<file path="config.mk">
export PLATFORM = asap7
export DESIGN_NAME = bus_arbiter
export DESIGN_NICKNAME = d
export VERILOG_FILES = /design/src/rtl/bus_arbiter_pkg.sv /design/src/rtl/bus_arbiter_rr_picker.sv /design/src/rtl/bus_arbiter.sv
export SDC_FILE = /design/constraint.sdc
export NUM_CORES = 1
export LEC_CHECK = 0
export ABC_AREA = 0
export BUFFER_PORTS_ARGS = -buffer_cell BUFx4_ASAP7_75t_R
export CORE_MARGIN = 2.5
export CORE_UTILIZATION = 49
export CORNER = BC
export DETAILED_ROUTE_END_ITERATION = 10
export PLACE_DENSITY = 0.81
export SYNTH_ARGS = -nofsm -noshare
export SYNTH_HDL_FRONTEND = slang
export SYNTH_HIERARCHICAL = 1
export SYNTH_MINIMUM_KEEP_SIZE = 0
export SYNTH_SLANG_ARGS = --single-unit
</file>
<file path="constraint.sdc">
# times in ps, capacitances in fF
create_clock -name clk -period 236 [get_ports clk]
set_input_delay 47.2 -clock clk [delete_from_list [all_inputs] [get_ports clk]]
set_output_delay 47.2 -clock clk [all_outputs]
set_load 0.5 [all_outputs]
</file>
<file path="src/rtl/bus_arbiter_pkg.sv">
// Shared definitions for the fluxcore RAM-port arbiter: FSM state encoding
// and the round-robin index step used by the arbiter and its picker.
package bus_arbiter_pkg;

  typedef enum logic [1:0] {
    ARB_IDLE  = 2'd0,
    ARB_ISSUE = 2'd1,
    ARB_WAIT  = 2'd2,
    ARB_RESP  = 2'd3
  } arb_state_t;

  function automatic int unsigned rr_next(input int unsigned idx, input int unsigned n);
    return (idx + 1 == n) ? 0 : idx + 1;
  endfunction

endpackage

</file>
<file path="src/rtl/bus_arbiter_rr_picker.sv">
// Combinational round-robin picker: first high req searching from ptr upward,
// wrapping at N. Reusable for any shared resource.
module rr_picker
  import bus_arbiter_pkg::*;
#(
  parameter int unsigned N  = 3,
  parameter int unsigned PW = $clog2(N)
) (
  input  logic [N-1:0]  req,
  input  logic [PW-1:0] ptr,
  output logic [N-1:0]  win,
  output logic          any
);

  int unsigned cur;

  always_comb begin
    win = '0;
    any = 1'b0;
    cur = 32'(ptr);
    for (int unsigned k = 0; k < N; k++) begin
      if (!any && req[PW'(cur)]) begin
        win[PW'(cur)] = 1'b1;
        any           = 1'b1;
      end
      cur = rr_next(cur, N);
    end
  end

endmodule

</file>
<file path="src/rtl/bus_arbiter.sv">
// Round-robin arbiter for the single shared RAM port; one transaction in
// flight, IDLE -> ISSUE -> WAIT (MEM_LAT cycles) -> RESP.
module bus_arbiter
  import bus_arbiter_pkg::*;
#(
  parameter int unsigned NUM_REQ = 3,
  parameter int unsigned ADDR_W  = 8,
  parameter int unsigned DATA_W  = 8,
  parameter int unsigned MEM_LAT = 1
) (
  input  logic                      clk,
  input  logic                      reset,
  input  logic [NUM_REQ-1:0]        req,
  input  logic [NUM_REQ-1:0]        we,
  input  logic [NUM_REQ*ADDR_W-1:0] addr,
  input  logic [NUM_REQ*DATA_W-1:0] wdata,
  output logic [NUM_REQ-1:0]        gnt,
  output logic [NUM_REQ-1:0]        rvalid,
  output logic [DATA_W-1:0]         rdata,
  output logic                      mem_en,
  output logic                      mem_we,
  output logic [ADDR_W-1:0]         mem_addr,
  output logic [DATA_W-1:0]         mem_wdata,
  input  logic [DATA_W-1:0]         mem_rdata
);

  localparam int unsigned PTR_W = $clog2(NUM_REQ);
  localparam int unsigned CNT_W = $clog2(MEM_LAT + 1);

  arb_state_t         state, state_n;
  logic [PTR_W-1:0]   ptr;
  logic [PTR_W-1:0]   sel;
  logic [PTR_W-1:0]   win_idx;
  logic               sel_we;
  logic [ADDR_W-1:0]  sel_addr;
  logic [DATA_W-1:0]  sel_wdata;
  logic [DATA_W-1:0]  rdata_q;
  logic [CNT_W-1:0]   cnt;
  logic [NUM_REQ-1:0] win;
  logic               any;

  logic [ADDR_W-1:0]  addr_arr  [NUM_REQ];
  logic [DATA_W-1:0]  wdata_arr [NUM_REQ];

  for (genvar g = 0; g < NUM_REQ; g++) begin : g_unpack
    assign addr_arr[g]  = addr[g*ADDR_W +: ADDR_W];
    assign wdata_arr[g] = wdata[g*DATA_W +: DATA_W];
  end

  rr_picker #(
    .N  (NUM_REQ),
    .PW (PTR_W)
  ) u_picker (
    .req (req),
    .ptr (ptr),
    .win (win),
    .any (any)
  );

  always_comb begin
    win_idx = '0;
    for (int unsigned i = 0; i < NUM_REQ; i++) begin
      if (win[i]) win_idx = PTR_W'(i);
    end
  end

  always_comb begin
    state_n = state;
    gnt     = '0;
    rvalid  = '0;
    mem_en  = 1'b0;
    mem_we  = 1'b0;
    case (state)
      ARB_IDLE:  if (any) state_n = ARB_ISSUE;
      ARB_ISSUE: begin
        mem_en   = 1'b1;
        mem_we   = sel_we;
        gnt[sel] = 1'b1;
        state_n  = ARB_WAIT;
      end
      ARB_WAIT:  if (cnt == '0) state_n = ARB_RESP;
      ARB_RESP: begin
        rvalid[sel] = 1'b1;
        state_n     = ARB_IDLE;
      end
      default:   state_n = ARB_IDLE;
    endcase
  end

  always_ff @(posedge clk) begin
    if (reset) begin
      state     <= ARB_IDLE;
      ptr       <= '0;
      sel       <= '0;
      sel_we    <= 1'b0;
      sel_addr  <= '0;
      sel_wdata <= '0;
      cnt       <= '0;
      rdata_q   <= '0;
    end else begin
      state <= state_n;
      case (state)
        ARB_IDLE: if (any) begin
          sel       <= win_idx;
          sel_we    <= we[win_idx];
          sel_addr  <= addr_arr[win_idx];
          sel_wdata <= wdata_arr[win_idx];
        end
        ARB_ISSUE: begin
          ptr <= PTR_W'(rr_next(32'(sel), NUM_REQ));
          cnt <= CNT_W'(MEM_LAT - 1);
        end
        // Counter reaching zero marks the cycle mem_rdata is valid.
        ARB_WAIT: begin
          if (cnt == '0) begin
            if (!sel_we) rdata_q <= mem_rdata;
          end else begin
            cnt <= cnt - 1'b1;
          end
        end
        default: ;
      endcase
    end
  end

  assign mem_addr  = sel_addr;
  assign mem_wdata = sel_wdata;
  assign rdata     = rdata_q;

endmodule
</file>
# --- Word level (Yosys, flattened, before mapping) ---
# Cells that the tools add are included.
totals:
  regBits: 32
  in_bits: 64
  output_inout_bits: 32
  elab_cells: 90
op_classes:
  add_sub_neg: 4
  magnitude_cmp: 10
  n_eq_ne: 8
  mux: 42
  bitwise_logic: 5
  reduce_logical: 13
op_table:
  columns: ["cell", "n"]
  rows:
  - ["$eq 32x2->1 const B", 2]
  - ["$add 32x1->32 const B", 1]
  - ["$bmux 8 s2", 2]
  - ["$mux 32", 1]
  - ["$mux 8", 4]
  - ["$lt 2x3->1 const B", 5]
  - ["$mux 1", 15]
  - ["$mux 3", 5]
  - ["$mux 2", 5]
  - ["$bmux 1 s2", 4]
  - ["$demux 1 s2", 4]
  - ["$ge 2x1->1 const B", 4]
  - ["$pmux 2 s4", 1]
  - ["$add 2x1->3 const B", 2]
  - ["$logic_and 1x1->1", 6]
  - ["$or 3x3->3", 2]
  - ["$eq 2x2->1 const B", 2]
  - ["$ne 2x2->1 const B", 2]
  - ["$reduce_and 2->1", 2]
  - ["$eq 3x2->1 const B", 1]
  - ["$ge 3x3->1 const B", 1]
  - ["$not 2->3", 1]
  - ["$reduce_and 3->1", 1]
  - ["$eq 2x1->1 const B", 1]
  - ["6 further kinds", 8]

# --- Logic depth before layout (Yosys ltp) ---
# Gate-level depths: netlist (run 1).
depth:
  word_depth: 18
  mapped_depth: 9
  ltp_nobuf: 7

# --- By module ---
# The synthesis (run 1) kept the hierarchy.
by_module_without_submodules:
  columns: ["module", "instances", "cells_each", "area_each_um2", "seq_area_each_um2"]
  rows:
  - ["bus_arbiter", 1, 190, 26.229, 9.040]
  - ["rr_picker", 1, 13, 1.239, 0.000]

# --- Worst setup path after synthesis (run 1) ---
# No wires, ideal clock.
synth_path:
  path_kind: "reg-to-reg"
  start: "reg ptr[0]"
  end: "reg sel_we"
  setup_ps: 15.1
  arrival_time_ps: 183.2
  setup_slack_ps: 37.7
  stages_incl_launch_ff: 10
  n_path_buf: 2
  period_less_slack_ps: 198.3
  cell_sequence: "DFFHQNx1 INVx1 INVx3 AO21x1 AOI221x1 BUFx6f INVx2 BUFx3 AO211x2 AO22x2"
synth_between:
  elab_chain_cells: 16
synth_lines:
  columns: ["item", "line", "rtl"]
  rows:
  - ["from (decl)", "bus_arbiter.sv:31", "logic [PTR_W-1:0] ptr;"]
  - ["from (signal assigned)", "bus_arbiter.sv:110", "ptr <= PTR_W'(rr_next(32'(sel), NUM_REQ));"]
  - ["$add 2x1->3", "bus_arbiter_pkg.sv:13", "return (idx + 1 == n) ? 0 : idx + 1;"]
  - ["$eq 32x2->1", "bus_arbiter_pkg.sv:13", null]
  - ["$mux 32", "bus_arbiter_pkg.sv:13", null]
  - ["$add 32x1->32", "bus_arbiter_pkg.sv:13", null]
  - ["$eq 32x2->1", "bus_arbiter_pkg.sv:13", null]
  - ["$mux 2", "bus_arbiter_pkg.sv:13", null]
  - ["$lt 2x3->1 (not written as such) / $ge 2x1->1 (equally long branches)", "bus_arbiter_rr_picker.sv:23", "win[PW'(cur)] = 1'b1;"]
  - ["$logic_and 1x1->1 (not written as such)", "bus_arbiter_rr_picker.sv:23", null]
  - ["$mux 1 (not written as such)", "bus_arbiter_rr_picker.sv:23", null]
  - ["$demux 1 s2", "bus_arbiter_rr_picker.sv:23", null]
  - ["$or 3x3->3 (no source line)", null, null]
  - ["$mux 3 (*)", "bus_arbiter_rr_picker.sv:22", "if (!any && req[PW'(cur)]) begin"]
  - ["net win[1]", "bus_arbiter.sv:39", "logic [NUM_REQ-1:0] win;"]
  - ["$mux 1 (*)", "bus_arbiter.sv:63", "if (win[i]) win_idx = PTR_W'(i);"]
  - ["$mux 2 (*)", "bus_arbiter.sv:63", null]
  - ["$bmux 1 s2 (*)", "bus_arbiter.sv:105", "sel_we <= we[win_idx];"]
  - ["$mux 1 (not written as such) (*)", "bus_arbiter.sv:105", null]
  - ["to (signal assigned)", "bus_arbiter.sv:105", null]
  - ["to (decl)", "bus_arbiter.sv:34", "logic sel_we;"]
# Mark *: on every way through the listed nets, which the timed path passes. The rest lies on a longest branch. The select of a mux whose other input is x is not followed.
# A chain may end at the register's enable or synchronous reset.

# --- Final worst setup path (run 1) ---
layout_path:
  start: "reg state[1]"
  end: "out gnt[2]"
layout_between:
  elab_chain_cells: 2
layout_lines:
  columns: ["item", "line", "rtl"]
  rows:
  - ["from (decl)", "bus_arbiter.sv:30", "arb_state_t state, state_n;"]
  - ["from (signal assigned)", "bus_arbiter.sv:101", "state <= state_n;"]
  - ["$eq 2x1->1", "bus_arbiter.sv:73", "case (state)"]
  - ["$mux 3", "bus_arbiter.sv:73", null]
  - ["to (decl)", "bus_arbiter.sv:17", "output logic [NUM_REQ-1:0] gnt,"]
# Every way passes these cells.

==> results of run 1 <==
-- cell type report --
cell class,count,area (µm²)
clock buffer,8,0.6707
fill,282,13.98
sequential,31,9.040
multi-input combinational,114,14.81
inverter,39,1.779
timing repair buffer,100,10.13
tap,52,1.516
-- layer usage --
metal,track usage,vias up
M4,0.04793,50
M3,0.09087,173
M2,0.1054,1104
M5,0.04358,0
M7,0,-
M1,-,890
M6,0,0
-- placed cells by master (no fill, tap or decap), types with 5 or more instances in the layout --
master and count:
BUFx4 95, AND2x2 19, AO22x2 16, OA211x2 27
BUFx3 5, BUFx2 6, OR4x1 10, AND3x1 7
AO211x2 17, DFFHQNx1 31, INVx1 35
-- critical path: cells and delay by family (launching register included) --
family	cells	cell delay, ps
simple gates	2	39
buf+inv	2	41
flops	1	42
-- how the worst min path moves through the flow --
stage / to / slack [ps]
2_1_floorplan: ptr[0] / 42
3_3_place_gp: ptr[0] / 45
3_5_place_dp: mem_addr[3] / 45
4_1_cts: ptr[1] / 20
5_1_grt: ptr[1] / 19
6_report: ptr[0] / 21
-- sequential cells by signal, indices dropped and copies added, names as in the netlist --
signal	count
mem_wdata	8
ptr	2
sel_we	1
sel	2
state	2
mem_addr	8
rdata	8
-- per-stage QoR --
stage	util	cell area, µm²
after detailed placement	0.7179	37.28
after global routing	0.7308	37.95
final	0.7308	37.95
after floorplan	-	27.12
after CTS	0.7308	37.95
after global placement	0.7179	37.28
-- power by group --
| group | total [mW] | switching, mW | leakage, nW | internal, mW |
|---|---|---|---|---|
| Clock | 0.121 | 0.0672 | 0.435 | 0.0541 |
| Sequential | 0.235 | 0.00737 | 5.03 | 0.228 |
| Combinational | 0.199 | 0.0752 | 17.5 | 0.124 |
==> summary.md, run 1 <==
| Metric | Value |
|---|---|
| Outcome | `complete, no violations` |
| WP data arrival | `around 160 ps` |
| Antenna Violating Nets Remaining | `0` |
| Synth warnings | `33` |
| Final WL | `approximately 730 µm` |
| Hold Crit Depth | `2` |
| Crit path largest cell delay | `42 ps` |
| Clk sink count | `31` |
| Rows | `26` |
| Gates resized, CTS repair | `0` |
| Setup bufs post-CTS | `0` |
| Deepest clock path buffer count | `2` |
| Vias per cell | `6.445` |
| Congestion Overflow GR | `0` |
| Post-Layout Cell Count | `approximately 340` |
| Final Hold Viols | `0` |
| First-pass GRT wire length | `1102 µm` |
| Worst-Skew Late Latency | `about 37 ps` |
| Worst slew pin tran | `approximately 120 ps` |
| Wire length per cell | `about 2.1 µm` |
| Max Fclk | `between 4000 and 5000 MHz` |
| Diodes inserted | `0` |
| Syn_nets | `approximately 260` |
| Synth-to-Final Area Change | `39.95%` |
| Max-cap violation count | `0` |
| CTS Hold Bufs | `0` |
| Max VDD drop | `between 3 and 4 mV` |
| Design Power | `0.5558 mW` |
| Final setup viols | `0` |
| P_leak | `between 20 and 25 nW` |
| Total core area | `around 52 µm²` |
| IO Pins | `96` |
| Clock transition at path regs | `22 ps` |
| Largest net degree at the start of global routing | `30` |
| GRT Resource Usage Total | `0.05727` |
| Slew Viols, Final | `0` |
| RR Startpoint | `ptr[0]` |
| Drt first pass iters | `2` |
| HPWL after DPL | `607.1 µm` |
| Vias in the first global route | `between 2000 and 2500` |
| Final worst-path cycle share | `0.8754` |
| Clock skew | `about 2.5 ps` |
| RSZ-0062 raised after global routing | `false` |
| WS Path Type | `reg2out` |
| CP Cell Sequence | `BUFx3, AND2x2, AND3x1, BUFx4` |
| Cell Pwr Density | `14640 nW/µm²` |
| CP startpoint | `state[1]` |
| Setup WS pre-CTS | `~30 ps` |
| Slowest stage cell on the critical path | `DFFHQNx1` |
| Dpl cells | `between 300 and 400` |
| M3 wire len | `265 µm` |
| Starting density of the core | `0.5222` |
| CP max FO | `14` |
| Hold Crit Class | `in2reg` |
| Die area | `around 150 µm²` |
| Highest metal used | `M5` |
| Port buffer count | `95` |
| Worst-case reg-to-reg path depth | `7` |
| Crit start category | `register` |
| Clock buffer count from CTS | `5` |
| Hold WS | `~21 ps` |
| Setup_tns | `0 ps` |
| Mean post-synth cell area | `around 0.14 µm²` |
| WL M2 | `about 250 µm` |
| Chip Height | `12.44 µm` |
| Routed vias | `around 2200` |
| Die width | `roughly 12 µm` |
| Final Critical Period | `approximately 210 ps` |
| CTS root buffer | `BUFx2` |
| Mapped Cells | `between 150 and 200` |
| GP Congestion | `0.5216` |
| CP required | `about 190 ps` |
| Hold_sp | `reset` |
| Slew headroom | `0.6396` |
| DR iter-0 viols | `86` |
| CP endpoint kind | `output port` |
| RR Endpoint | `mem_addr[7]` |
| CTS H-tree lvls | `2` |
| Mapped Area | `27.12 µm²` |
| Share of cells above drive strength 1 | `0.6781` |
| DRC viols | `0` |
| Final worst setup slack | `about 30 ps` |
| M4 WL | `around 130 µm` |
| Layout Nets | `around 360` |
| Reg2reg setup slack | `around 34 ps` |
| CTS tree | `built` |
| Critical path destination | `gnt[2]` |
Note: power is estimated with default switching activity, not from simulation.
==> run 2, diff against run 1 <==
- RECOVER_POWER: default -> 100
==> run 2 against run 1 <==
Global-route usage unchanged; clock power about the same; sequential power about the same; cell count stayed put; critical path type unchanged; clock skew about the same; critical endpoint unchanged; hold slack hardly changed; routed wire length down 0.27%; via count shrank 0.45%.
==> summary.md, run 2 (synthesized netlist as in run 1, its figures left out) <==
| Metric | Value |
|---|---|
| Wire length per cell | `2.122 µm (-0.27%)` |
| Drt first pass iters | `2 (unchanged)` |
| Max-cap violation count | `0 (unchanged)` |
| Fillers | `285 (+1.1%)` |
| First-pass GRT wire length | `1102 µm (unchanged)` |
| Post-Layout Cell Count | `344 (unchanged)` |
| WL M2 | `246 µm (+0.41%)` |
| CP endpoint kind | `output port` |
| Cell Pwr Density | `14600 nW/µm² (-0.32%)` |
| Diodes inserted | `0 (unchanged)` |
| Hold WS | `21.26 ps (+0.02300 ps)` |
| Fin area | `37.84 µm² (-0.31%)` |
| Crit start category | `register` |
| Rows | `26 (unchanged)` |
| Dpl cells | `336 (unchanged)` |
| Setup_tns | `0 ps (unchanged)` |
| Port buffer count | `95 (unchanged)` |
| Slew headroom | `0.6411 (+0.001493)` |
| CP required | `189 ps (about the same)` |
| Hold Crit Class | `in2reg` |
| Synth-to-Final Area Change | `39.52%` |
| Area of placed instances | `37.28 µm² (unchanged)` |
| Sequential cell area | `9.040 µm² (unchanged)` |
| HPWL after DPL | `607.1 µm (unchanged)` |
| CP max FO | `14 (unchanged)` |
| Final WL | `730 µm (-0.27%)` |
| DR iter-0 viols | `84 (-2.3%)` |
| WP data arrival | `166 ps (+6 ps)` |
| Clk sink count | `31 (unchanged)` |
| Final Hold Viols | `0 (unchanged)` |
| Starting density of the core | `0.5222 (unchanged)` |
| M4 WL | `128 µm (unchanged)` |
| Design Power | `0.5523 mW (-0.63%)` |
| Outcome | `complete, no violations` |
| P_leak | `22.70 nW (-1.1%)` |
| Clock transition at path regs | `21 ps (about the same)` |
| Final Critical Period | `212.8 ps (+6.227 ps)` |
| Largest net degree at the start of global routing | `30 (unchanged)` |
| CTS tree | `built` |
| Deepest clock path buffer count | `2 (unchanged)` |
| CTS Hold Bufs | `0 (unchanged)` |
| Share of cells above drive strength 1 | `0.6575 (-0.02055)` |
| Die width | `12.44 µm (unchanged)` |
| CTS H-tree lvls | `2 (unchanged)` |
| Worst slew pin tran | `114.8 ps (-0.4777 ps)` |
| Worst-Skew Late Latency | `37 ps (about the same)` |
| IO Pins | `96 (unchanged)` |
| RSZ-0062 raised after global routing | `false` |
| Final worst-path cycle share | `0.9018 (+0.02639)` |
| Setup bufs post-CTS | `0 (unchanged)` |
| Commonest non-fill, non-tap cell in the layout | `BUFx4` |
| Slew Viols, Final | `0 (unchanged)` |
| Gates resized, CTS repair | `0 (unchanged)` |
| Clock skew | `2.472 ps (-0.01730 ps)` |
| Die area | `154.7 µm² (unchanged)` |
| Routed vias | `2207 (-0.45%)` |
| Clock buffer count from CTS | `5 (unchanged)` |
| Vias in the first global route | `2175 (unchanged)` |
| Chip Height | `12.44 µm (unchanged)` |
| Layout Nets | `355 (unchanged)` |
| Vias per cell | `6.416 (-0.45%)` |
| WS Path Type | `reg2out` |
| Most frequent cells in the layout | `BUFx4 (95), INVx1 (35), DFFHQNx1 (31)` |
| Max VDD drop | `3.134 mV (-0.51%)` |
| DRC viols | `0 (unchanged)` |
| Multi-input logic area | `14.73 µm² (-0.59%)` |
| Congestion Overflow GR | `0 (unchanged)` |
| Total core area | `51.93 µm² (unchanged)` |
| Max Fclk | `4699 MHz (-2.9%)` |
| Antenna Violating Nets Remaining | `0 (unchanged)` |
| GRT Resource Usage Total | `0.05727 (unchanged)` |
| GP Congestion | `0.5216 (unchanged)` |
| CTS root buffer | `BUFx2` |
| M3 wire len | `263 µm (-0.75%)` |
| Final setup viols | `0 (unchanged)` |
==> run 2: changes by cell type in the layout (fill, tap and decap cells not counted) <==
cell	previous run	this run
AO22x2	16	10
BUFx2	6	8
BUFx3	5	3
AO22x1	1	7
==> run 2: critical path: stages, from the launching register on <==
cell	delay, ps
DFFHQNx1	41
BUFx2	29
AND2x2	23
AND3x1	18
BUFx4	17
==> run 2: worst paths after layout <==
| check | to | from | slack [ps] | cells after the start |
|---|---|---|---|---|
| hold reg to reg | ptr[0] | ptr[0] | 46 | 2 |
| setup / recovery | gnt[2] | state[1] | 23 | 4 |
| hold / removal | ptr[0] | reset | 21 | 2 |
| setup reg to reg | mem_addr[7] | ptr[0] | 36 | 7 |
==> run 2: layer usage <==
metal | vias up | global-route usage | share of wire
M7 | - | 0 | 0
M6 | 0 | 0 | 0
M5 | 0 | 0.04358 | 0.13
M4 | 50 | 0.04793 | 0.18
M3 | 171 | 0.09087 | 0.36
M2 | 1096 | 0.1054 | 0.34
M1 | 890 | - | -
==> run 2: stage by stage <==
step	utilization	setup slack, ps
floorplan	-	41.06
global placement	0.7179	30.29
detailed placement	0.7179	30.13
CTS	0.7308	28.54
global route	0.7285	15.32
finish	0.7285	23.18
==> run 2: final cells by class <==
cell class                      instances  area share
Multi-Input combinational cell        114      0.3892
Timing Repair Buffer                  100      0.2671
Sequential cell                        31      0.2389
Inverter                               39     0.04701
Tap cell                               52     0.04008
Clock buffer                            8     0.01773
==> run 2: report_power, final <==
group | leakage [nW] | switching (mW) | internal [mW]
Combinational | 17.2 | 0.0741 | 0.122
Clock | 0.435 | 0.0670 | 0.0541
Sequential | 5.03 | 0.00735 | 0.228
Total | 22.7 | 0.148 | 0.404
==> run 3, diff against run 2 <==
- CORE_UTILIZATION: 49 -> 45
- PLACE_DENSITY: 0.81 -> 0.75
==> run 3 against run 2 <==
First-iteration DRC count fell by 45%; sequential power barely moved; die area rose by 5.3%; routed wire length fell by 0.14%; sequential share of layout area fell by 0.15 points; via count fell by 2.8%; critical path type unchanged; largest power group unchanged.
==> summary.md, run 3 (synthesized netlist as in run 1, its figures left out) <==
| Metric | Value |
|---|---|
| Clock transition at path regs | `22 ps (about the same)` |
| WS Path Type | `reg2out` |
| Chip Height | `12.76 µm (+2.6%)` |
| Routed vias | `2145 (-2.8%)` |
| Max VDD drop | `3.036 mV (-3.2%)` |
| DRC viols | `0 (unchanged)` |
| IO Pins | `96 (unchanged)` |
| Slew Viols, Final | `0 (unchanged)` |
| Logic gate share of total power | `0.346 (-0.008)` |
| Share of cells above drive strength 1 | `0.6712 (+0.01370)` |
| Drt first pass iters | `2 (unchanged)` |
| Crit start category | `register` |
| First-pass GRT wire length | `1096 µm (-0.54%)` |
| Total core area | `58.38 µm² (+12%)` |
| Starting density of the core | `0.4645 (-0.05764)` |
| CTS H-tree lvls | `2 (unchanged)` |
| Clock buffer count from CTS | `5 (unchanged)` |
| Final Hold Viols | `0 (unchanged)` |
| HPWL after DPL | `619.6 µm (+2.1%)` |
| Synth-to-Final Area Change | `40.38%` |
| CTS tree | `built` |
| GRT Resource Usage Total | `0.05397 (-0.003298)` |
| Cell Pwr Density | `14880 nW/µm² (+2.0%)` |
| CP endpoint kind | `output port` |
| Worst slew pin tran | `90.96 ps (-23.88 ps)` |
| Commonest non-fill, non-tap cell in the layout | `BUFx4` |
| Port buffer count | `95 (unchanged)` |
| Setup bufs post-CTS | `0 (unchanged)` |
| Crit path largest cell delay | `57 ps (+15 ps)` |
| Antenna Violating Nets Remaining | `0 (unchanged)` |
| Gates resized, CTS repair | `0 (unchanged)` |
| Final worst-path cycle share | `0.9348 (+0.03300)` |
| Power Internal | `0.4181 mW (+3.5%)` |
| Sw frac | `0.2621 (-0.006662)` |
| CTS root buffer | `BUFx2` |
| Final setup viols | `0 (unchanged)` |
| Clk sink count | `31 (unchanged)` |
| P_leak | `22.89 nW (+0.84%)` |
| CTS Hold Bufs | `0 (unchanged)` |
| Deepest clock path buffer count | `2 (unchanged)` |
| Wire length per cell | `2.095 µm (-1.3%)` |
| WP data arrival | `173 ps (+8 ps)` |
| CP Cell Sequence | `INVx1, BUFx2, AND3x1, BUFx4` |
| Max-cap violation count | `0 (unchanged)` |
| CP required | `189 ps (about the same)` |
| RSZ-0062 raised after global routing | `false` |
| Outcome | `complete, no violations` |
| Worst-Skew Late Latency | `37 ps (about the same)` |
| Reg power frac | `0.418 (-0.008)` |
| Final WL | `729 µm (-0.14%)` |
| DR iter-0 viols | `46 (-45%)` |
| Layout Nets | `355 (unchanged)` |
| Slowest stage cell on the critical path | `DFFHQNx1` |
| Most frequent cells in the layout | `BUFx4 (95), INVx1 (36), DFFHQNx1 (31)` |
| CP max FO | `11 (-3)` |
| Setup_tns | `0 ps (unchanged)` |
| Finished Core Util | `0.6521 (-0.07643)` |
| Clock power frac | `0.236 (+0.017)` |
| Sw power | `0.1485 mW (about the same)` |
| Largest net degree at the start of global routing | `24 (-20%)` |
| Slew headroom | `0.7157 (+0.07462)` |
| Clock skew | `3.135 ps (+0.6621 ps)` |
| Die width | `12.76 µm (+2.6%)` |
| Rows | `28 (+7.7%)` |
| Fillers | `304 (+6.7%)` |
| Vias per cell | `6.164 (-3.9%)` |
| Vias in the first global route | `2111 (-2.9%)` |
| Die area | `162.9 µm² (+5.3%)` |
| GP Congestion | `0.5238 (+0.42%)` |
| Max Fclk | `4533 MHz (-3.5%)` |
| Final Critical Period | `220.6 ps (+7.789 ps)` |
| Congestion Overflow GR | `0 (unchanged)` |
| Hold Crit Class | `in2reg` |
| Diodes inserted | `0 (unchanged)` |
[run 3: cell types whose count changed in the layout (fill, tap and decap cells not counted), moves of 2 or more]
cell and delta:
BUFx2 +2, AO22x1 -5, AO22x2 +5, BUFx4f -2
[run 3: area by class of cell]
cell class	instances	area (µm²)	area share
timing repair buffer	100	10.09	0.2650
clock buffer	8	0.7436	0.01953
inverter	39	1.764	0.04634
tap	56	1.633	0.04290
multi-input combinational	114	14.80	0.3887
sequential	31	9.040	0.2375
[run 3: final timing paths]
kind	endpoint	slack, ps	depth (start not counted)	start
setup reg to reg	mem_addr[1]	16	7	ptr[0]
setup / recovery	mem_we	15	4	state[0]
hold reg to reg	mem_wdata[4]	46	2	mem_wdata[4]
hold / removal	ptr[0]	21	2	reset
[run 3: metrics by stage]
step | total power, mW | area [µm²] | setup WS [ps] | cells | hold slack (ps)
floorplan | 0.3681 | 27.12 | 41.06 | 199 | 41.93
global placement | 0.4421 | 37.40 | 32.96 | 340 | 45.22
detailed placement | 0.4434 | 37.40 | 32.13 | 340 | 45.00
CTS | 0.5718 | 38.14 | 19.19 | 348 | 19.78
global route | 0.5842 | 38.07 | 6.554 | 348 | 18.47
finish | 0.5666 | 38.07 | 15.39 | 348 | 20.82
[run 3: routing by layer]
layer | up-vias | global-route usage | wire (µm)
M1 | 890 | - | -
M2 | 1018 | 0.08719 | 218
M3 | 155 | 0.08839 | 281
M4 | 74 | 0.05347 | 129
M5 | 6 | 0.04290 | 98
M6 | 2 | 0 | 0
M7 | - | 0 | 0
[run 3: power groups by stage]
stage,Combinational (mW),Sequential [mW],Clock [mW]
after CTS,0.199,0.237,0.136
after global routing,0.206,0.238,0.141
after global placement,0.198,0.244,0
final,0.196,0.237,0.134
after detailed placement,0.199,0.244,0
after floorplan,0.125,0.243,0
[run 3: critical path, delay by kind of cell, from the launching register on]
kind / cells / cell delay (ps)
flip-flops: 1 / 57
AND/OR/NAND/NOR: 1 / 21
buffers and inverters: 3 / 58
